The PDK used here is IHP SG13G2 with a modified .lib file: the timing, capacitance and power values were changed, while the .lef, .gds and wire RC files are unchanged. All results below are for the modified .lib, and differ from what the original PDK gives.

<file path="src/rtl/mem_copy_engine_pkg.sv">
// Shared types and constants for the memory copy/fill engine.
package mem_copy_engine_pkg;

  localparam int unsigned DEF_ADDR_WIDTH = 16;
  localparam int unsigned DEF_DATA_WIDTH = 16;
  localparam int unsigned DEF_LEN_WIDTH  = 16;

  // Transfer mode selector.
  localparam logic MODE_COPY = 1'b0;
  localparam logic MODE_FILL = 1'b1;

  // Engine sequencing states.
  typedef enum logic [2:0] {
    ST_IDLE = 3'd0,
    ST_RD   = 3'd1,
    ST_WR   = 3'd2,
    ST_FILL = 3'd3,
    ST_FIN  = 3'd4
  } state_t;

endpackage

</file>
<file path="src/rtl/mem_copy_engine.sv">
// Bus-master copy/fill engine for one port of a negedge-registered dual-port RAM.
// All outputs are registered: the next-state process also computes the next value of
// every output, so memory signals for a state are valid from the edge entering it.
module mem_copy_engine
  import mem_copy_engine_pkg::*;
#(
  parameter int unsigned ADDR_WIDTH = DEF_ADDR_WIDTH,
  parameter int unsigned DATA_WIDTH = DEF_DATA_WIDTH,
  parameter int unsigned LEN_WIDTH  = DEF_LEN_WIDTH
) (
  input  logic                  clock,
  input  logic                  reset,
  input  logic                  start,
  input  logic                  mode,
  input  logic [ADDR_WIDTH-1:0] src_addr,
  input  logic [ADDR_WIDTH-1:0] dst_addr,
  input  logic [LEN_WIDTH-1:0]  length,
  input  logic [DATA_WIDTH-1:0] fill_value,
  output logic                  busy,
  output logic                  done,
  output logic [LEN_WIDTH-1:0]  words_done,
  output logic [ADDR_WIDTH-1:0] mem_address,
  output logic [DATA_WIDTH-1:0] mem_write_data,
  output logic                  mem_write_enable,
  input  logic [DATA_WIDTH-1:0] mem_read_data
);

  state_t                  state_q, state_d;
  logic [ADDR_WIDTH-1:0]   src_q, dst_q;
  logic [LEN_WIDTH-1:0]    len_q;
  logic [DATA_WIDTH-1:0]   fill_q;

  logic                    busy_d, done_d, we_d;
  logic [LEN_WIDTH-1:0]    count_d;
  logic [ADDR_WIDTH-1:0]   addr_d;
  logic [DATA_WIDTH-1:0]   wdata_d;

  // words_done doubles as the word index: it counts writes issued so far.
  logic [ADDR_WIDTH-1:0]   src_cur, dst_cur;
  logic                    last_word;

  assign src_cur   = src_q + ADDR_WIDTH'(words_done);
  assign dst_cur   = dst_q + ADDR_WIDTH'(words_done);
  assign last_word = (words_done == len_q);

  // Capture transfer parameters on an accepted start.
  always_ff @(posedge clock) begin
    if (reset) begin
      src_q  <= '0;
      dst_q  <= '0;
      len_q  <= '0;
      fill_q <= '0;
    end else if (state_q == ST_IDLE && start) begin
      src_q  <= src_addr;
      dst_q  <= dst_addr;
      len_q  <= length;
      fill_q <= fill_value;
    end
  end

  // State and registered outputs.
  always_ff @(posedge clock) begin
    if (reset) begin
      state_q          <= ST_IDLE;
      busy             <= 1'b0;
      done             <= 1'b0;
      words_done       <= '0;
      mem_address      <= '0;
      mem_write_data   <= '0;
      mem_write_enable <= 1'b0;
    end else begin
      state_q          <= state_d;
      busy             <= busy_d;
      done             <= done_d;
      words_done       <= count_d;
      mem_address      <= addr_d;
      mem_write_data   <= wdata_d;
      mem_write_enable <= we_d;
    end
  end

  // Next state and next output values.
  always_comb begin
    state_d = state_q;
    busy_d  = 1'b0;
    done_d  = 1'b0;
    we_d    = 1'b0;
    count_d = words_done;
    addr_d  = mem_address;
    wdata_d = mem_write_data;

    case (state_q)
      ST_IDLE: begin
        if (start) begin
          count_d = '0;
          if (length == '0) begin
            state_d = ST_FIN;
            done_d  = 1'b1;
          end else if (mode == MODE_COPY) begin
            state_d = ST_RD;
            busy_d  = 1'b1;
            addr_d  = src_addr;
          end else begin
            state_d = ST_FILL;
            busy_d  = 1'b1;
            addr_d  = dst_addr;
            wdata_d = fill_value;
            we_d    = 1'b1;
            count_d = LEN_WIDTH'(1);
          end
        end
      end

      // Read data for this word arrives at the next edge; write it straight back out.
      ST_RD: begin
        state_d = ST_WR;
        busy_d  = 1'b1;
        addr_d  = dst_cur;
        wdata_d = mem_read_data;
        we_d    = 1'b1;
        count_d = words_done + LEN_WIDTH'(1);
      end

      ST_WR: begin
        if (last_word) begin
          state_d = ST_FIN;
          done_d  = 1'b1;
        end else begin
          state_d = ST_RD;
          busy_d  = 1'b1;
          addr_d  = src_cur;
        end
      end

      ST_FILL: begin
        if (last_word) begin
          state_d = ST_FIN;
          done_d  = 1'b1;
        end else begin
          busy_d  = 1'b1;
          addr_d  = dst_cur;
          wdata_d = fill_q;
          we_d    = 1'b1;
          count_d = words_done + LEN_WIDTH'(1);
        end
      end

      ST_FIN: begin
        state_d = ST_IDLE;
      end

      default: begin
        state_d = ST_IDLE;
      end
    endcase
  end

endmodule

</file>
<file path="config.mk">
export PLATFORM = ihp-sg13g2
export DESIGN_NAME = mem_copy_engine
export DESIGN_NICKNAME = d
export VERILOG_FILES = /design/src/rtl/mem_copy_engine_pkg.sv /design/src/rtl/mem_copy_engine.sv
export SDC_FILE = /design/constraint.sdc
export NUM_CORES = 1
export LEC_CHECK = 0
export BUFFER_PORTS_ARGS = -buffer_cell sg13g2_buf_2
export CAP_MARGIN = 20
export CORE_UTILIZATION = 62
export DETAILED_ROUTE_END_ITERATION = 10
export GPL_TIMING_DRIVEN = 0
export HOLD_SLACK_MARGIN = 0.05
export LIB_FILES = /design/modified/sg13g2_stdcell_typ_1p20V_25C.lib
export PLACE_DENSITY = 0.88
export SLEW_MARGIN = 20
export SYNTH_ARGS = -nofsm -noshare
export SYNTH_HDL_FRONTEND = slang
export SYNTH_SLANG_ARGS = --single-unit
</file>
<file path="constraint.sdc">
create_clock -name clock -period 2.95 [get_ports clock]
set_input_delay 0.59 -clock clock [delete_from_list [all_inputs] [get_ports clock]]
set_output_delay 0.59 -clock clock [all_outputs]
set_load 0.005 [all_outputs]
</file>
<file path="ihp-sg13g2_excerpts/config.mk">
# Some lines of ihp-sg13g2/config.mk
# The design's config.mk overrides what is set with ?=.
export DONT_USE_CELLS += \
sg13g2_lgcp_1 \
sg13g2_sighold \
sg13g2_slgcp_1 \
sg13g2_dfrbp_2
export IO_PLACER_V ?= Metal2
export IO_PLACER_H ?= Metal3
export CORE_MARGIN ?= 17.5
export PLACE_DENSITY ?= 0.65
export MIN_ROUTING_LAYER    ?= Metal2
export MAX_ROUTING_LAYER    ?= Metal5
</file>
<file path="ihp-sg13g2_excerpts/tech.lef">
# Some lines of ihp-sg13g2/lef/sg13g2_tech.lef
LAYER Metal1
  TYPE ROUTING ;
  DIRECTION HORIZONTAL ;
  PITCH 0.42 ;
  WIDTH 0.16 ;
END Metal1
LAYER Metal2
  TYPE ROUTING ;
  DIRECTION VERTICAL ;
  PITCH 0.48 ;
  WIDTH 0.20 ;
END Metal2
LAYER Metal3
  TYPE ROUTING ;
  DIRECTION HORIZONTAL ;
  PITCH 0.42 ;
  WIDTH 0.20 ;
END Metal3
LAYER Metal4
  TYPE ROUTING ;
  DIRECTION VERTICAL ;
  PITCH 0.48 ;
  WIDTH 0.20 ;
END Metal4
LAYER Metal5
  TYPE ROUTING ;
  DIRECTION HORIZONTAL ;
  PITCH 0.42 ;
  WIDTH 0.20 ;
END Metal5
# Some lines of ihp-sg13g2/lef/sg13g2_stdcell.lef
SITE CoreSite
  CLASS CORE ;
  SIZE 0.48 BY 3.78 ;
END CoreSite
</file>
<file path="ihp-sg13g2_excerpts/setRC.tcl">
# Some lines of ihp-sg13g2/setRC.tcl
# Resistance in kohm and capacitance in pF, per um of wire. Final timing uses extracted values instead.
set_layer_rc -layer Metal2 -resistance 2.53519E-03 -capacitance 1.69121E-04
set_layer_rc -layer Metal3 -resistance 1.54329E-03 -capacitance 1.82832E-04
set_layer_rc -layer Metal4 -resistance 6.31424E-04 -capacitance 1.66454E-04
set_layer_rc -layer Metal5 -resistance 6.84051E-04 -capacitance 8.57431E-05
set_wire_rc -signal -resistance 2.07259E-03 -capacitance 1.73072E-04
set_wire_rc -clock -resistance 2.48603E-03 -capacitance 1.44812E-04
</file>
<file path="ihp-sg13g2_excerpts/modified/cells.lib">
/* modified .lib (not the original values) */
/* An excerpt, not the whole library; the values are the modified ones that the flow read. Cells:
   for some kinds of gate, the type with the most instances after synthesis (run 1). It also covers
   part of the worst setup path after layout (run 1). Delay tables are given for some arcs of that
   path, cut to the rows and columns near its slews and loads. Further tables are examples, with
   their first few index points only. Other cells, attributes and tables are omitted. */
/* /design/modified/sg13g2_stdcell_typ_1p20V_25C.lib (modified) */
library (sg13g2_stdcell_typ_1p20V_25C) {
  delay_model : table_lookup;
  capacitive_load_unit (1,pf);
  leakage_power_unit : "1pW";
  time_unit : "1ns";
  voltage_unit : "1V";
  input_threshold_pct_fall : 50;
  input_threshold_pct_rise : 50;
  nom_voltage : 1.2;
  output_threshold_pct_fall : 50;
  output_threshold_pct_rise : 50;
  slew_lower_threshold_pct_fall : 20;
  slew_lower_threshold_pct_rise : 20;
  slew_upper_threshold_pct_fall : 80;
  slew_upper_threshold_pct_rise : 80;
  power_lut_template (POWER_7x7ds1) {
    variable_1 : input_transition_time;
    variable_2 : total_output_net_capacitance;
  }
  lu_table_template (TIMING_DELAY_7x7ds1) {
    variable_1 : input_net_transition;
    variable_2 : total_output_net_capacitance;
  }
  power_lut_template (passive_POWER_7x1ds1) {
    variable_1 : input_transition_time;
  }
  cell (sg13g2_a21oi_1) {
    area : 9.072;
    cell_leakage_power : 81.2787;
    pin (Y) {
      direction : "output";
      function : "!((A1*A2)+B1)";
      timing () {
        related_pin : "A1";
        timing_sense : negative_unate;
        timing_type : combinational;
        cell_rise (TIMING_DELAY_7x7ds1) {
          index_1 ("0.0186, 0.0966");
          index_2 ("0.001, 0.0234");
          values ( \
            "0.0384664, 0.146536", \
            "0.0595712, 0.173153" \
          );
        }
      }
      internal_power () {
        related_pin : "B1";
        rise_power (POWER_7x7ds1) {
          index_1 ("0.0186, 0.0966");
          index_2 ("0.001, 0.0234");
          values ( \
            "0.00381427, 0.0045753", \
            "0.00371317, 0.00415202" \
          );
        }
      }
    }
    pin (A1) {
      direction : "input";
      capacitance : 0.00340573;
      rise_capacitance : 0.00337409;
      fall_capacitance : 0.00343737;
    }
    pin (A2) {
      direction : "input";
      capacitance : 0.00344592;
      rise_capacitance : 0.00349828;
      fall_capacitance : 0.00339357;
    }
    pin (B1) {
      direction : "input";
      capacitance : 0.00325247;
      rise_capacitance : 0.00333214;
      fall_capacitance : 0.0031728;
    }
  }
  cell (sg13g2_and2_1) {
    area : 9.072;
    cell_leakage_power : 82.566;
    pin (X) {
      direction : "output";
      function : "(A*B)";
    }
    pin (A) {
      direction : "input";
      capacitance : 0.00277139;
      rise_capacitance : 0.00277336;
      fall_capacitance : 0.00276941;
    }
    pin (B) {
      direction : "input";
      capacitance : 0.00276437;
      rise_capacitance : 0.00282256;
      fall_capacitance : 0.00270619;
    }
  }
  cell (sg13g2_and3_1) {
    area : 12.7008;
    pin (X) {
      direction : "output";
      function : "(A*B*C)";
      timing () {
        related_pin : "C";
        timing_sense : positive_unate;
        timing_type : combinational;
        cell_rise (TIMING_DELAY_7x7ds1) {
          index_1 ("0.0966, 0.174, 0.3294");
          index_2 ("0.001, 0.0234");
          values ( \
            "0.07392, 0.116486", \
            "0.0855562, 0.128939", \
            "0.103309, 0.148365" \
          );
        }
      }
    }
    pin (A) {
      direction : "input";
      capacitance : 0.00276393;
      rise_capacitance : 0.00275617;
      fall_capacitance : 0.00277168;
    }
    pin (B) {
      direction : "input";
      capacitance : 0.00274071;
      rise_capacitance : 0.00278662;
      fall_capacitance : 0.0026948;
    }
    pin (C) {
      direction : "input";
      capacitance : 0.0027495;
      rise_capacitance : 0.0028085;
      fall_capacitance : 0.0026905;
    }
  }
  cell (sg13g2_buf_1) {
    area : 7.2576;
    cell_leakage_power : 98.1821;
    pin (X) {
      direction : "output";
      function : "A";
    }
    pin (A) {
      direction : "input";
      capacitance : 0.00224076;
      rise_capacitance : 0.0022698;
      fall_capacitance : 0.00221171;
    }
  }
  cell (sg13g2_buf_8) {
    area : 23.5872;
    pin (X) {
      direction : "output";
      function : "A";
      timing () {
        related_pin : "A";
        timing_sense : positive_unate;
        timing_type : combinational;
        cell_rise (TIMING_DELAY_7x7ds1) {
          index_1 ("0.0186, 0.0966, 0.174, 0.3294");
          index_2 ("0.001, 0.1872");
          values ( \
            "0.0553117, 0.127424", \
            "0.0927417, 0.166018", \
            "0.117093, 0.192313", \
            "0.152306, 0.231944" \
          );
        }
        cell_fall (TIMING_DELAY_7x7ds1) {
          index_1 ("0.0186, 0.0966, 0.174");
          index_2 ("0.001, 0.1872");
          values ( \
            "0.0624104, 0.127298", \
            "0.099196, 0.165281", \
            "0.123688, 0.191915" \
          );
        }
      }
    }
    pin (A) {
      direction : "input";
      capacitance : 0.00848012;
      rise_capacitance : 0.00862176;
      fall_capacitance : 0.00833849;
    }
  }
  cell (sg13g2_dfrbpq_1) {
    area : 48.9888;
    cell_leakage_power : 275.679;
    pin (Q) {
      direction : "output";
      function : "IQ";
      timing () {
        related_pin : "CLK";
        timing_sense : non_unate;
        timing_type : rising_edge;
        cell_fall (TIMING_DELAY_7x7ds1) {
          index_1 ("0.0186, 0.0966");
          index_2 ("0.001, 0.0234, 0.039");
          values ( \
            "0.0863996, 0.117106, 0.136489", \
            "0.107461, 0.138238, 0.157698" \
          );
        }
      }
    }
    pin (CLK) {
      direction : "input";
      capacitance : 0.00337901;
      rise_capacitance : 0.00362261;
      fall_capacitance : 0.00309481;
      internal_power () {
        rise_power (passive_POWER_7x1ds1) {
          index_1 ("0.0186, 0.0966");
          values ( \
            "0.0127038, 0.0122596" \
          );
        }
      }
    }
    pin (D) {
      direction : "input";
      capacitance : 0.00173194;
      rise_capacitance : 0.00171963;
      fall_capacitance : 0.00174426;
    }
    pin (RESET_B) {
      direction : "input";
      capacitance : 0.00620573;
      rise_capacitance : 0.00621784;
      fall_capacitance : 0.00619562;
    }
    ff (IQ,IQN) {
      clear : "RESET_B'";
      clocked_on : "CLK";
      next_state : "D";
    }
  }
  cell (sg13g2_inv_1) {
    area : 5.4432;
    cell_leakage_power : 51.6626;
    pin (Y) {
      direction : "output";
      function : "!(A)";
      timing () {
        related_pin : "A";
        timing_sense : negative_unate;
        timing_type : combinational;
        cell_rise (TIMING_DELAY_7x7ds1) {
          index_1 ("0.0186, 0.0966");
          index_2 ("0.001, 0.0234, 0.039");
          values ( \
            "0.0137783, 0.0568809, 0.0858518", \
            "0.0266884, 0.0853439, 0.115469" \
          );
        }
      }
    }
    pin (A) {
      direction : "input";
      capacitance : 0.00367034;
      rise_capacitance : 0.00373658;
      fall_capacitance : 0.00360411;
    }
  }
  cell (sg13g2_mux2_1) {
    area : 18.144;
    cell_leakage_power : 160.12;
    pin (X) {
      direction : "output";
      function : "(!S*A0)+(S*A1)";
      timing () {
        related_pin : "A0";
        timing_sense : positive_unate;
        timing_type : combinational;
        cell_rise (TIMING_DELAY_7x7ds1) {
          index_1 ("0.0186, 0.0966, 0.174");
          index_2 ("0.001, 0.0234");
          values ( \
            "0.0443246, 0.0839456", \
            "0.0642493, 0.104057", \
            "0.0778078, 0.118117" \
          );
        }
      }
    }
    pin (A0) {
      direction : "input";
      capacitance : 0.00325324;
      rise_capacitance : 0.00330292;
      fall_capacitance : 0.00320355;
    }
    pin (A1) {
      direction : "input";
      capacitance : 0.00337499;
      rise_capacitance : 0.00342447;
      fall_capacitance : 0.00332551;
    }
    pin (S) {
      direction : "input";
      capacitance : 0.00590886;
      rise_capacitance : 0.00596301;
      fall_capacitance : 0.00585472;
    }
  }
  cell (sg13g2_nand2_1) {
    area : 7.2576;
    cell_leakage_power : 51.1847;
    pin (Y) {
      direction : "output";
      function : "!(A*B)";
      timing () {
        related_pin : "B";
        timing_sense : negative_unate;
        timing_type : combinational;
        cell_fall (TIMING_DELAY_7x7ds1) {
          index_1 ("0.174, 0.3294, 0.6408");
          index_2 ("0.001, 0.0234, 0.039");
          values ( \
            "0.0525196, 0.139415, 0.187441", \
            "0.0655565, 0.175786, 0.229823", \
            "0.0828747, 0.232379, 0.298943" \
          );
        }
      }
      internal_power () {
        related_pin : "B";
        rise_power (POWER_7x7ds1) {
          index_1 ("0.0186, 0.0966, 0.174");
          index_2 ("0.001, 0.0234, 0.039");
          values ( \
            "0.00293477, 0.00315674, 0.00311961", \
            "0.00270525, 0.00295194, 0.00295975", \
            "0.00288029, 0.00285916, 0.00291499" \
          );
        }
      }
    }
    pin (A) {
      direction : "input";
      capacitance : 0.00375171;
      rise_capacitance : 0.00380593;
      fall_capacitance : 0.00369749;
    }
    pin (B) {
      direction : "input";
      capacitance : 0.00387156;
      rise_capacitance : 0.00402484;
      fall_capacitance : 0.00371826;
    }
  }
  cell (sg13g2_nor2_1) {
    area : 7.2576;
    cell_leakage_power : 41.4618;
    pin (Y) {
      direction : "output";
      function : "!(A+B)";
    }
    pin (A) {
      direction : "input";
      capacitance : 0.00288865;
      rise_capacitance : 0.00286157;
      fall_capacitance : 0.00291572;
    }
    pin (B) {
      direction : "input";
      capacitance : 0.00277311;
      rise_capacitance : 0.00284313;
      fall_capacitance : 0.00270307;
    }
  }
  cell (sg13g2_nor2_2) {
    area : 10.8864;
    pin (Y) {
      direction : "output";
      function : "!(A+B)";
      timing () {
        related_pin : "A";
        timing_sense : negative_unate;
        timing_type : combinational;
        cell_rise (TIMING_DELAY_7x7ds1) {
          index_1 ("0.0966, 0.174, 0.3294");
          index_2 ("0.001, 0.0234");
          values ( \
            "0.0533189, 0.116363", \
            "0.0634018, 0.136621", \
            "0.0753451, 0.168711" \
          );
        }
      }
    }
    pin (A) {
      direction : "input";
      capacitance : 0.00551315;
      rise_capacitance : 0.00546972;
      fall_capacitance : 0.00555659;
    }
    pin (B) {
      direction : "input";
      capacitance : 0.0053241;
      rise_capacitance : 0.00546356;
      fall_capacitance : 0.00518463;
    }
  }
  cell (sg13g2_o21ai_1) {
    area : 9.072;
    cell_leakage_power : 79.7832;
    pin (Y) {
      direction : "output";
      function : "!((A1+A2)*B1)";
      timing () {
        related_pin : "A1";
        timing_sense : negative_unate;
        timing_type : combinational;
        cell_rise (TIMING_DELAY_7x7ds1) {
          index_1 ("0.0186, 0.0966");
          index_2 ("0.001, 0.0234, 0.039");
          values ( \
            "0.0474575, 0.158775, 0.234999", \
            "0.0676973, 0.181783, 0.258207" \
          );
        }
      }
    }
    pin (A1) {
      direction : "input";
      capacitance : 0.00407958;
      rise_capacitance : 0.00419166;
      fall_capacitance : 0.00396749;
    }
    pin (A2) {
      direction : "input";
      capacitance : 0.00404213;
      rise_capacitance : 0.00426832;
      fall_capacitance : 0.00381593;
    }
    pin (B1) {
      direction : "input";
      capacitance : 0.00388365;
      rise_capacitance : 0.00399254;
      fall_capacitance : 0.00377476;
    }
  }
  cell (sg13g2_or2_1) {
    area : 9.072;
    cell_leakage_power : 48.2559;
    pin (X) {
      direction : "output";
      function : "(A+B)";
      timing () {
        related_pin : "A";
        timing_sense : positive_unate;
        timing_type : combinational;
        cell_rise (TIMING_DELAY_7x7ds1) {
          index_1 ("0.0186, 0.0966, 0.174");
          index_2 ("0.001, 0.0234, 0.039");
          values ( \
            "0.0332564, 0.0721812, 0.0978067", \
            "0.0551829, 0.0944165, 0.120073", \
            "0.0693232, 0.10907, 0.134702" \
          );
        }
      }
    }
    pin (A) {
      direction : "input";
      capacitance : 0.00281437;
      rise_capacitance : 0.0028036;
      fall_capacitance : 0.00282514;
    }
    pin (B) {
      direction : "input";
      capacitance : 0.00261872;
      rise_capacitance : 0.00267781;
      fall_capacitance : 0.00255961;
    }
  }
  cell (sg13g2_tiehi) {
    area : 7.2576;
    cell_leakage_power : 37.743;
    pin (L_HI) {
      direction : "output";
      function : "1";
    }
  }
  cell (sg13g2_xnor2_1) {
    area : 14.5152;
    cell_leakage_power : 175.29;
    pin (Y) {
      direction : "output";
      function : "!(A^B)";
      timing () {
        related_pin : "A";
        timing_sense : non_unate;
        timing_type : combinational;
        cell_rise (TIMING_DELAY_7x7ds1) {
          index_1 ("0.0186, 0.0966, 0.174");
          index_2 ("0.001, 0.0234");
          values ( \
            "0.0446048, 0.15286", \
            "0.067189, 0.179238", \
            "0.0812187, 0.202021" \
          );
        }
      }
    }
    pin (A) {
      direction : "input";
      capacitance : 0.0059591;
      rise_capacitance : 0.00599428;
      fall_capacitance : 0.00592392;
    }
    pin (B) {
      direction : "input";
      capacitance : 0.00539361;
      rise_capacitance : 0.00541619;
      fall_capacitance : 0.00537103;
    }
  }
}
</file>
(results with the modified .lib)
# The excerpt's cells in the synthesized netlist (run 1)
synth_cells_by_type:
  columns: ["cell_type", "n", "total_area_um2"]
  rows:
  - ["nand2_1", 205, 1487.8]
  - ["a21oi_1", 133, 1206.6]
  - ["dfrbpq_1", 118, 5780.7]
  - ["nor2_1", 86, 624.2]
  - ["buf_1", 52, 377.4]
  - ["o21ai_1", 50, 453.6]
  - ["xnor2_1", 33, 479.0]
  - ["mux2_1", 17, 308.4]
  - ["inv_1", 17, 92.5]
  - ["buf_8", 15, 353.8]
  - ["and2_1", 14, 127.0]
  - ["and3_1", 9, 114.3]
  - ["or2_1", 9, 81.6]
  - ["nor2_2", 2, 21.8]
  - ["tiehi", 1, 7.3]
  - ["other types (21)", 190, 2162.6]
  - ["total", 951, 13678.6]

# Slew, load and delay along the final worst setup path (run 1)
# Extracted parasitics: loads include the wires, and delays are computed at the effective capacitance, not at the whole load.
layout_launch:
  path_kind: "register to register"
  launch_clk_at_ns: 0.3601
layout_path_arcs:
  columns: ["cell_type", "arc", "edge_in_out", "wire_delay_in_ns", "input_slew_ns", "fanout", "output_load_pF", "cell_delay_ns"]
  rows:
  - ["dfrbpq_1", "CLK->Q", "rise->fall", 0.0000, 0.0258, 1, 0.0101, 0.1007]
  - ["buf_8", "A->X", "fall->fall", 0.0001, 0.0221, 3, 0.0132, 0.0683]
  - ["buf_1", "A->X", "fall->fall", 0.0001, 0.0204, 8, 0.0425, 0.1492]
  - ["nor2_2", "A->Y", "fall->rise", 0.0012, 0.1349, 1, 0.0110, 0.0886]
  - ["buf_8", "A->X", "rise->rise", 0.0002, 0.0607, 3, 0.0187, 0.0824]
  - ["buf_1", "A->X", "rise->rise", 0.0000, 0.0242, 8, 0.0681, 0.2393]
  - ["buf_8", "A->X", "rise->rise", 0.0003, 0.2778, 3, 0.0280, 0.1519]
  - ["buf_1", "A->X", "rise->rise", 0.0001, 0.0382, 8, 0.0690, 0.2475]
  - ["and3_1", "C->X", "rise->rise", 0.0013, 0.2818, 1, 0.0030, 0.1018]
  - ["buf_1", "A->X", "rise->rise", 0.0000, 0.0202, 3, 0.0125, 0.0833]
  - ["buf_1", "A->X", "rise->rise", 0.0000, 0.0584, 3, 0.0280, 0.1438]
  - ["buf_1", "A->X", "rise->rise", 0.0001, 0.1191, 8, 0.0643, 0.2661]
  - ["buf_1", "A->X", "rise->rise", 0.0004, 0.2630, 3, 0.0246, 0.1903]
  - ["buf_1", "A->X", "rise->rise", 0.0002, 0.1069, 8, 0.0623, 0.2576]
  - ["nand2_1", "B->Y", "rise->fall", 0.0003, 0.2551, 1, 0.0041, 0.0732]
  - ["a21oi_1", "A1->Y", "fall->rise", 0.0000, 0.0446, 1, 0.0071, 0.0755]
layout_path_end:
  t_arrival_ns: 2.6841
  required_ns: 3.2334
  slack_ns: 0.5493

(results with the modified .lib)
==> results of run 1 <==
[flip-flops by register name (all words and copies together), names as in the netlist]
register	count
dst_q	16
fill_q	16
len_q	16
mem_address	16
mem_write_data	16
src_q	16
words_done	16
state_q	3
busy	1
done	1
mem_write_enable	1
[critical path, stage by stage, from the launching register on]
cell and delay [ns]:
dfrbpq_1 0.10, buf_8 0.07, buf_1 0.15, nor2_2 0.09, buf_8 0.08, buf_1 0.24
buf_8 0.15, buf_1 0.25, and3_1 0.10, buf_1 0.08, buf_1 0.14, buf_1 0.27
buf_1 0.19, buf_1 0.26, nand2_1 0.07, a21oi_1 0.08
[power breakdown]
| group | switching (mW) | internal [mW] |
|---|---|---|
| combinational | 0.497 | 0.376 |
| sequential | 0.0563 | 2.69 |
| clock | 0.688 | 1.71 |
| total | 1.24 | 4.78 |
[per-stage QoR]
| stage | power (mW) | util [%] | instance area (µm²) | hold WS (ns) |
|---|---|---|---|---|
| after floorplan | 3.30 | - | 14500 | 0.167 |
| after global placement | 3.54 | 74.1 | 15700 | 0.173 |
| after detailed placement | 3.61 | 76.1 | 16200 | 0.179 |
| after CTS | 6.01 | 83.4 | 17700 | 0.183 |
| after global routing | 6.19 | 83.4 | 17700 | 0.190 |
| final | 6.02 | 83.4 | 17700 | 0.183 |
[layout make-up]
class / instances / area [µm²]
Inverter: 17 / 92.5
Buffer: 89 / 1020
Multi-Input combinational cell: 726 / 6780
Timing Repair Buffer: 191 / 1630
Clock inverter: 10 / 54.4
Sequential cell: 118 / 5780
Tie cell: 118 / 856
Clock buffer: 49 / 1500
Fill cell: 829 / 3520
[cells in the final DEF, fill, tap and decap left out, types with 7 or more instances in the layout]
master | Yosys | final
and3_1 | 9 | 9
tiehi | 1 | 118
and4_1 | 7 | 7
buf_1 | 52 | 111
nand3_1 | 45 | 45
inv_1 | 17 | 27
xnor2_1 | 33 | 33
nor3_1 | 18 | 18
a21oi_1 | 133 | 133
dfrbpq_1 | 118 | 118
xor2_1 | 8 | 8
a21o_1 | 12 | 12
buf_4 | 10 | 10
a221oi_1 | 14 | 14
nand4_1 | 21 | 21
o21ai_1 | 50 | 50
buf_16 | 1 | 17
nor4_1 | 7 | 7
and2_1 | 14 | 14
or2_1 | 9 | 9
buf_8 | 15 | 48
buf_2 | 11 | 143
nor2b_1 | 12 | 12
mux2_1 | 17 | 17
nor2_1 | 86 | 86
nand2_1 | 205 | 205
[metal layers]
| metal | vias to the layer above | routed length, µm |
|---|---|---|
| Metal1 | 3938 | - |
| Metal2 | 3829 | 18200 |
| Metal3 | 512 | 15900 |
| Metal4 | 18 | 3730 |
| Metal5 | - | 241 |
[cell families (layout without fill, tap and decap cells)]
| kind of cell | Yosys count | in the layout |
|---|---|---|
| AND/OR/NAND/NOR | 454 | 454 |
| AO/OA/AOI/OAI | 214 | 214 |
| flip-flops | 118 | 118 |
| buffers and inverters | 106 | 356 |
| XOR/XNOR | 41 | 41 |
| multiplexers | 17 | 17 |
| other | 1 | 118 |
[path summary, 6_finish.rpt]
path / startpoint / to
setup / recovery: state_q[2]$_SDFFE_PP0P_ / src_q[1]$_SDFFE_PP0P_
hold / removal: fill_q[10]$_SDFFE_PP0P_ / fill_q[10]$_SDFFE_PP0P_
setup reg to reg: state_q[2]$_SDFFE_PP0P_ / src_q[1]$_SDFFE_PP0P_
hold reg to reg: fill_q[10]$_SDFFE_PP0P_ / fill_q[10]$_SDFFE_PP0P_
==> results_dict.tcl, run 1 <==
set metrics [dict create \
    yosysTopAreaCellShare_pct 42.3 \
    htree_num_levels 5 \
    clock_latency_ns 0.37 \
    drv_cap 0 \
    ys.flop_type "dfrbpq_1" \
    synth_xor_area_share_pct 4.35 \
    critical_path_required_ns 3.23 \
    grt_use_total_pct 15.3 \
    grt_pass1_vias 8003 \
    synth_seq_area_share_pct 42.3 \
    cts_tree "done" \
    synth_comb_area_leader "simple AND/OR/NAND/NOR gates" \
    pwr_density_cell_nw_per_um2 340 \
    die-width_um 184 \
    place_inst 1259 \
    yosys_register_bits 118 \
    hold_path.class "flop to flop" \
    yosysUniqueCellTypes 36 \
    postRouteAntennaNets 0 \
    clk_pin_slew_ns 0.03 \
    crit_type "flop to flop" \
    synth_commonest_cells "205 x nand2_1, 133 x a21oi_1, 118 x dfrbpq_1" \
    end_kind "flop" \
    drc 0 \
    num_rows 38 \
    grt_overflow 0 \
    power.leakage_nw 249 \
    dp_hpwl_um 29000 \
    routedWlPerCell_um 28.9 \
    area.growth.synth_to_final_pct 29.5 \
    grt_max_degree 17 \
    syn_area_um2 13700 \
    cts_resized 0 \
    io_buffers 132 \
    synth_mux_area_share_pct 2.25 \
    nets 1394 \
    die_h_um 184 \
    post-place-ws_ns 0.659 \
    synth.largest_area_cell "dfrbpq_1" \
    antenna_found_initial 0 \
    metal2_usage_pct 38.4 \
    setup_viol 0 \
    stdcell_count 1318 \
    clock_tree.root_cell "buf_8" \
    synth-compound-area-share_pct 15.2 \
    floorplan.initialDensity_pct 64.4 \
    dr.pass1.iters 5 \
    synthSimpleGateAreaFrac_pct 27.8 \
    drv_fanout 1 \
    grt_setup_unrepaired "false" \
    hold_depth 2 \
    crit_fanout 8 \
    ios 135 \
    vias 8297 \
    n_antenna_cell 0 \
    setup-tns-final_ns 0 \
    status "complete, but fails checks" \
    finalMaxSlewViolations 0 \
    worst_slew_pin_slew_ns 0.422 \
    syn_inst 951 \
    metal4_usage_pct 1.41 \
    netlist_top_cells_area "dfrbpq_1 42%, nand2_1 11%, a21oi_1 8.8%, nor2_1 4.6%, xnor2_1 3.5%" \
    taps 0 \
    r2r_slack_ns 0.55 \
    core_area_um2 21200 \
    cts_buffers 49 \
    synth_warnings 1 \
    synth_area_per_cell_um2 14.4 \
    startpoint_type "flop" \
    cp.arrival_ns 2.68 \
    gr-max-usage-layer "Metal2" \
    viasPerCell 6.30 \
    fmax_mhz 417 \
    die_area_um2 33700 \
    slew_headroom_pct 83.2 \
    drive_above_1_share_pct 17.1 \
    period_minus_slack_ns 2.40 \
    place_congestion 0.549 \
    max-vdd-ir-drop_v 0.00862 \
    period_share_pct 81.4 \
    postCtsSetupBuffers 0 \
    hold_viol 0 \
    skew_ns 0.0125 \
    violations "fanout limit" \
    yosys.cell_count.top_type "nand2_1" \
    grt_first_pass_wirelength_um 57500 \
    cts.sinks 118 \
    grt_use_metal3_pct 23.1 \
    cts_buffer_depth 3 \
    setup_ws_ns 0.549 \
    drtIter0Drc 757 \
    reg2reg_depth 15 \
    cts_hold_buf 0 \
    wl_um 38100 \
]
Note: power is estimated with default switching activity, not from simulation.
==> inputs of run 2 (changes only) <==
--- a/config.mk
+++ b/config.mk
@@ -7,12 +7,12 @@
 export LEC_CHECK = 0
 export BUFFER_PORTS_ARGS = -buffer_cell sg13g2_buf_2
 export CAP_MARGIN = 20
-export CORE_UTILIZATION = 62
+export CORE_UTILIZATION = 52
 export DETAILED_ROUTE_END_ITERATION = 10
 export GPL_TIMING_DRIVEN = 0
 export HOLD_SLACK_MARGIN = 0.05
 export LIB_FILES = /design/modified/sg13g2_stdcell_typ_1p20V_25C.lib
-export PLACE_DENSITY = 0.88
+export PLACE_DENSITY = 0.78
 export SLEW_MARGIN = 20
 export SYNTH_ARGS = -nofsm -noshare
 export SYNTH_HDL_FRONTEND = slang
==> constraint.sdc (replaced) <==
create_clock -name clock -period 2.06 [get_ports clock]
set_input_delay 0.412 -clock clock [delete_from_list [all_inputs] [get_ports clock]]
set_output_delay 0.412 -clock clock [all_outputs]
set_load 0.005 [all_outputs]
(results with the modified .lib)
==> results_dict.tcl, run 2 (synthesis results as in run 1) <==
set metrics [dict create \
    status "complete, but fails checks" \
    violations "fanout limit" \
    path_depth 15 \
    die_h_um 197 \
    reg2reg_depth 15 \
    crit_start "state_q[1]$_SDFFE_PP0P_" \
    power.leakage_nw 408 \
    core_area_um2 25700 \
    total_power_mw 8.63 \
    startpoint_type "flop" \
    final.fill_count 1337 \
    cpLargestDelayFamily "buffers and inverters" \
    area.growth.synth_to_final_pct 29.8 \
    final_common_cell "nand2_1" \
    pwr_density_cell_nw_per_um2 486 \
    htree_num_levels 5 \
    drv_cap 0 \
    register_area_um2 5780 \
    dp_hpwl_um 28700 \
    clock_latency_ns 0.36 \
    cts_buffers 49 \
    final_cell_mix "205 x nand2_1, 154 x buf_2, 133 x a21oi_1" \
    max-vdd-ir-drop_v 0.00876 \
    worst_slew_pin_slew_ns 0.327 \
    cp_slowest_stage_delay_ns 0.19 \
    r2r_start "state_q[1]$_SDFFE_PP0P_" \
    cts.sinks 118 \
    hold_path.class "flop to flop" \
    crit_type "flop to flop" \
    critical_path_required_ns 2.35 \
    finalMaxSlewViolations 0 \
    post-place-ws_ns -0.0409 \
    grt_first_pass_wirelength_um 54800 \
    viasPerCell 5.96 \
    dr.pass1.iters 5 \
    postRouteAntennaNets 0 \
    cts_hold_buf 0 \
    clock_tree.root_cell "buf_8" \
    hold_viol 0 \
    end_kind "flop" \
    place_congestion 0.540 \
    endpoint "mem_address[12]$_SDFFE_PP0P_" \
    cts_buffer_depth 3 \
    drtIter0Drc 665 \
    num_rows 42 \
    cpMaxStageDelayCell "buf_1" \
    grt_setup_unrepaired "false" \
    nets 1395 \
    vias 7861 \
    n_antenna_cell 0 \
    die-width_um 197 \
    period_share_pct 95.9 \
    io_buffers 132 \
    cp.arrival_ns 2.26 \
    path_cells "buf_8 > buf_1 > inv_1 > buf_4 > buf_1 > o21ai_1 > nand4_1 > nor3_2 > and3_1 > a221oi_1 > buf_2 > o21ai_1 > nand2_2 > mux2_1 > a221oi_1" \
    drc 0 \
    floorplan.initialDensity_pct 53.3 \
    hp-start "mem_address[4]$_SDFFE_PP0P_" \
    skew_ns 0.00643 \
    fin_util_pct 69.1 \
    crit_fanout 8 \
    wl_um 36300 \
    setup_viol 0 \
    grt_pass1_vias 7777 \
    grt_use_total_pct 12.6 \
    crit_buf_inv 6 \
    drv_fanout 1 \
    cts_tree "done" \
    reg2reg_to "mem_address[12]$_SDFFE_PP0P_" \
    fmax_mhz 506 \
    grt_max_degree 17 \
    r2r_slack_ns 0.08 \
    antenna_found_initial 0 \
    period_minus_slack_ns 1.98 \
    routedWlPerCell_um 27.5 \
    taps 0 \
    grt_overflow 0 \
    slew_headroom_pct 87.0 \
    clk_pin_slew_ns 0.03 \
    die_area_um2 38900 \
    drive_above_1_share_pct 18.1 \
    setup_ws_ns 0.0839 \
    multi_input_area_um2 6790 \
    ios 135 \
]
run 2: cell count changes in the layout (fill, tap and decap cells not counted), sizes merged:
cell  before  now
buf      329  330
run 2: metrics by stage:
step / cell area (µm²) / instances / hold WS (ns) / setup TNS (ns)
4_1_cts: 17700 / 1318 / 0.167 / 0
3_5_place_dp: 16200 / 1259 / 0.179 / -0.0409
5_1_grt: 17800 / 1319 / 0.158 / 0
6_report: 17800 / 1319 / 0.183 / 0
3_3_place_gp: 15700 / 1200 / 0.173 / 0
2_1_floorplan: 14500 / 1068 / 0.167 / 0
run 2: layer usage:
metal	GRT usage, %	up-vias	routed length [µm]
Metal3	20.0	346	16200
Metal1	-	3924	-
Metal2	30.6	3583	17300
Metal5	0	-	66
Metal4	0.946	8	2730
run 2: how the worst min path moves through the flow:
stage | to | depth (start not counted)
final | mem_address[4]$_SDFFE_PP0P_ | 2
after global routing | len_q[12]$_SDFFE_PP0P_ | 3
after CTS | len_q[13]$_SDFFE_PP0P_ | 3
after detailed placement | mem_address[10]$_SDFFE_PP0P_ | 2
after global placement | mem_address[10]$_SDFFE_PP0P_ | 2
after floorplan | mem_address[10]$_SDFFE_PP0P_ | 2
run 2: power breakdown:
group | total, mW | internal, mW | switching [mW]
Combinational | 1.23 | 0.545 | 0.686
Sequential | 3.93 | 3.86 | 0.0758
Clock | 3.47 | 2.45 | 1.01
run 2: timing repair:
item                       CTS  global route
pin swaps                    0             1
setup buffers                0             1
resized for setup            2            10
setup endpoints to repair    4            27
run 2: worst min-delay path, stage by stage, from the launching register on:
cell	delay, ns
dfrbpq_1	0.10
nand2_1	0.02
a21oi_1	0.04
run 2: area by class of cell:
| type | count | area share, % |
|---|---|---|
| multi-input cells | 726 | 38.3 |
| flip-flops and latches | 118 | 32.6 |
| repair buffers | 192 | 9.31 |
| clock buffers | 49 | 8.47 |
| plain buffers | 89 | 5.75 |
| tie cells | 118 | 4.82 |
| inverters | 17 | 0.521 |
| clock inverters | 10 | 0.307 |
==> inputs of run 3 (changes only) <==
--- a/config.mk
+++ b/config.mk
@@ -5,9 +5,10 @@
 export SDC_FILE = /design/constraint.sdc
 export NUM_CORES = 1
 export LEC_CHECK = 0
+export ABC_AREA = 1
 export BUFFER_PORTS_ARGS = -buffer_cell sg13g2_buf_2
 export CAP_MARGIN = 20
-export CORE_UTILIZATION = 52
+export CORE_UTILIZATION = 51
 export DETAILED_ROUTE_END_ITERATION = 10
 export GPL_TIMING_DRIVEN = 0
 export HOLD_SLACK_MARGIN = 0.05
(results with the modified .lib)
==> results_dict.tcl, run 3 <==
set metrics [dict create \
    taps 0 \
    setup-tns-final_ns 0 \
    period_share_pct 92.2 \
    grt_setup_unrepaired "false" \
    r2r_start "state_q[0]$_SDFFE_PP0P_" \
    die_area_um2 35100 \
    cts_tree "done" \
    synth_warnings 1 \
    synth_area_per_cell_um2 14.4 \
    drv_fanout 1 \
    multi_input_area_um2 4950 \
    r2r_slack_ns 0.16 \
    drc 0 \
    power.leakage_nw 349 \
    startpoint_type "flop" \
    htree_num_levels 5 \
    syn_inst 824 \
    cts_buffers 49 \
    num_rows 39 \
    wl_um 30700 \
    finalMaxSlewViolations 0 \
    violations "fanout limit" \
    grt_pass1_vias 6738 \
    cp_slowest_stage_delay_ns 0.18 \
    drive_above_1_share_pct 18.6 \
    max-vdd-ir-drop_v 0.0111 \
    clk_pin_slew_ns 0.03 \
    postCtsSetupBuffers 0 \
    cts_hold_buf 0 \
    syn_area_um2 11800 \
    crit_fanout 8 \
    grt_overflow 0 \
    synth.largest_area_cell "dfrbpq_1" \
    period_minus_slack_ns 1.90 \
    cp.arrival_ns 2.19 \
    core_area_um2 22400 \
    final_common_cell "buf_2" \
    hold_path.class "primary input to flop" \
    cpLargestDelayFamily "buffers and inverters" \
    vias 6698 \
    register_area_um2 5780 \
    grt_max_degree 17 \
    total_power_mw 9.27 \
    drtIter0Drc 485 \
    yosys_register_bits 118 \
    clock_tree.root_cell "buf_8" \
    post-place-ws_ns -0.179 \
    grt_use_total_pct 11.8 \
    skew_ns 0.00648 \
    crit_start "state_q[0]$_SDFFE_PP0P_" \
    stdcell_count 1177 \
    area.growth.synth_to_final_pct 33.4 \
    drv_cap 0 \
    path_cells "nor2_2 > nand2_2 > buf_8 > buf_2 > buf_2 > buf_2 > buf_1 > buf_2 > inv_1 > nor2_2 > inv_1 > buf_8 > buf_1 > and2_1 > a22oi_1 > a21oi_1" \
    fmax_mhz 527 \
    cts.sinks 118 \
    clock_latency_ns 0.36 \
    viasPerCell 5.69 \
    holdWs_ns 0.160 \
    final_cell_mix "144 x buf_2, 130 x o21ai_1, 124 x inv_1" \
    place_congestion 0.536 \
    yosysUniqueCellTypes 28 \
    crit_top_cell "buf_2" \
    setup_ws_ns 0.161 \
    hold_viol 0 \
    io_buffers 132 \
    cts_buffer_depth 3 \
    grt_first_pass_wirelength_um 46800 \
    crit_buf_inv 10 \
    antenna_found_initial 0 \
    worst_slew_pin_slew_ns 0.289 \
    hp-start "reset" \
    cpMaxStageDelayCell "buf_1" \
    synth_commonest_cells "130 x o21ai_1, 118 x dfrbpq_1, 116 x a21oi_1" \
    die_h_um 187 \
    end_kind "flop" \
    dr.pass1.iters 5 \
    slew_headroom_pct 88.5 \
    setup_viol 0 \
    postRouteAntennaNets 0 \
    synth_seq_area_share_pct 48.9 \
    yosys.cell_count.top_type "o21ai_1" \
    place_inst 1118 \
    routedWlPerCell_um 26.1 \
    crit_type "flop to flop" \
    die-width_um 187 \
    status "complete, but fails checks" \
    pwr_density_cell_nw_per_um2 587 \
    nets 1253 \
    n_antenna_cell 0 \
    final.fill_count 1096 \
    floorplan.initialDensity_pct 52.9 \
    netlist_top_cells_area "dfrbpq_1 49%, o21ai_1 10%, a21oi_1 8.9%, inv_1 5.2%, nand2_1 5.0%" \
    yosysTopAreaCellShare_pct 48.9 \
    ios 135 \
    dp_hpwl_um 24400 \
    ys.flop_type "dfrbpq_1" \
    critical_path_required_ns 2.35 \
]
## run 3: metrics by stage
stage	util, %	cell area (µm²)
4_1_cts	70.5	15800
3_3_place_gp	62.1	13900
3_5_place_dp	63.5	14200
5_1_grt	70.6	15800
2_1_floorplan	-	12700
6_report	70.6	15800
## run 3: worst paths after layout
| kind | endpoint | depth (start not counted) |
|---|---|---|
| max | mem_address[3]$_SDFFE_PP0P_ | 16 |
| min | state_q[2]$_SDFFE_PP0P_ | 2 |
| max reg2reg | mem_address[3]$_SDFFE_PP0P_ | 16 |
| min reg2reg | dst_q[12]$_SDFFE_PP0P_ | 2 |
## run 3: layer usage
| metal | track usage, % | vias to the layer above | routed length, µm |
|---|---|---|---|
| Metal5 | 0 | - | 0 |
| Metal4 | 0.364 | 0 | 1610 |
| Metal3 | 18.3 | 257 | 13300 |
| Metal2 | 29.8 | 3016 | 15800 |
| Metal1 | - | 3425 | - |
## run 3: cells by family (layout without fill, tap and decap cells)
group / Yosys count / in the layout / synth area share (%)
DFF: 118 / 118 / 48.9
and+or+nand+nor: 236 / 236 / 16.5
xor gates and xnor gates: 19 / 19 / 2.33
buffers and inverters: 166 / 402 / 9.25
other: 1 / 118 / 0.0613
AOI/OAI and AO/OA: 284 / 284 / 23.0
## run 3: final cells by class
class / instances / area share (%)
flip-flops and latches: 118 / 36.6
repair buffers: 177 / 9.76
multi-input cells: 539 / 31.4
tie cells: 118 / 5.43
clock buffers: 49 / 9.53
plain buffers: 52 / 3.01
clock inverters: 10 / 0.345
inverters: 114 / 3.93
## run 3: where the power goes
part	internal [mW]	switching (mW)	total, mW
sequential	4.09	0.130	4.22
combinational	0.712	0.892	1.60
clock	2.45	0.986	3.44
## run 3: timing repair
item	CTS	global route
gates resized for setup	5	4
cloned	0	0
setup endpoints to repair	13	13
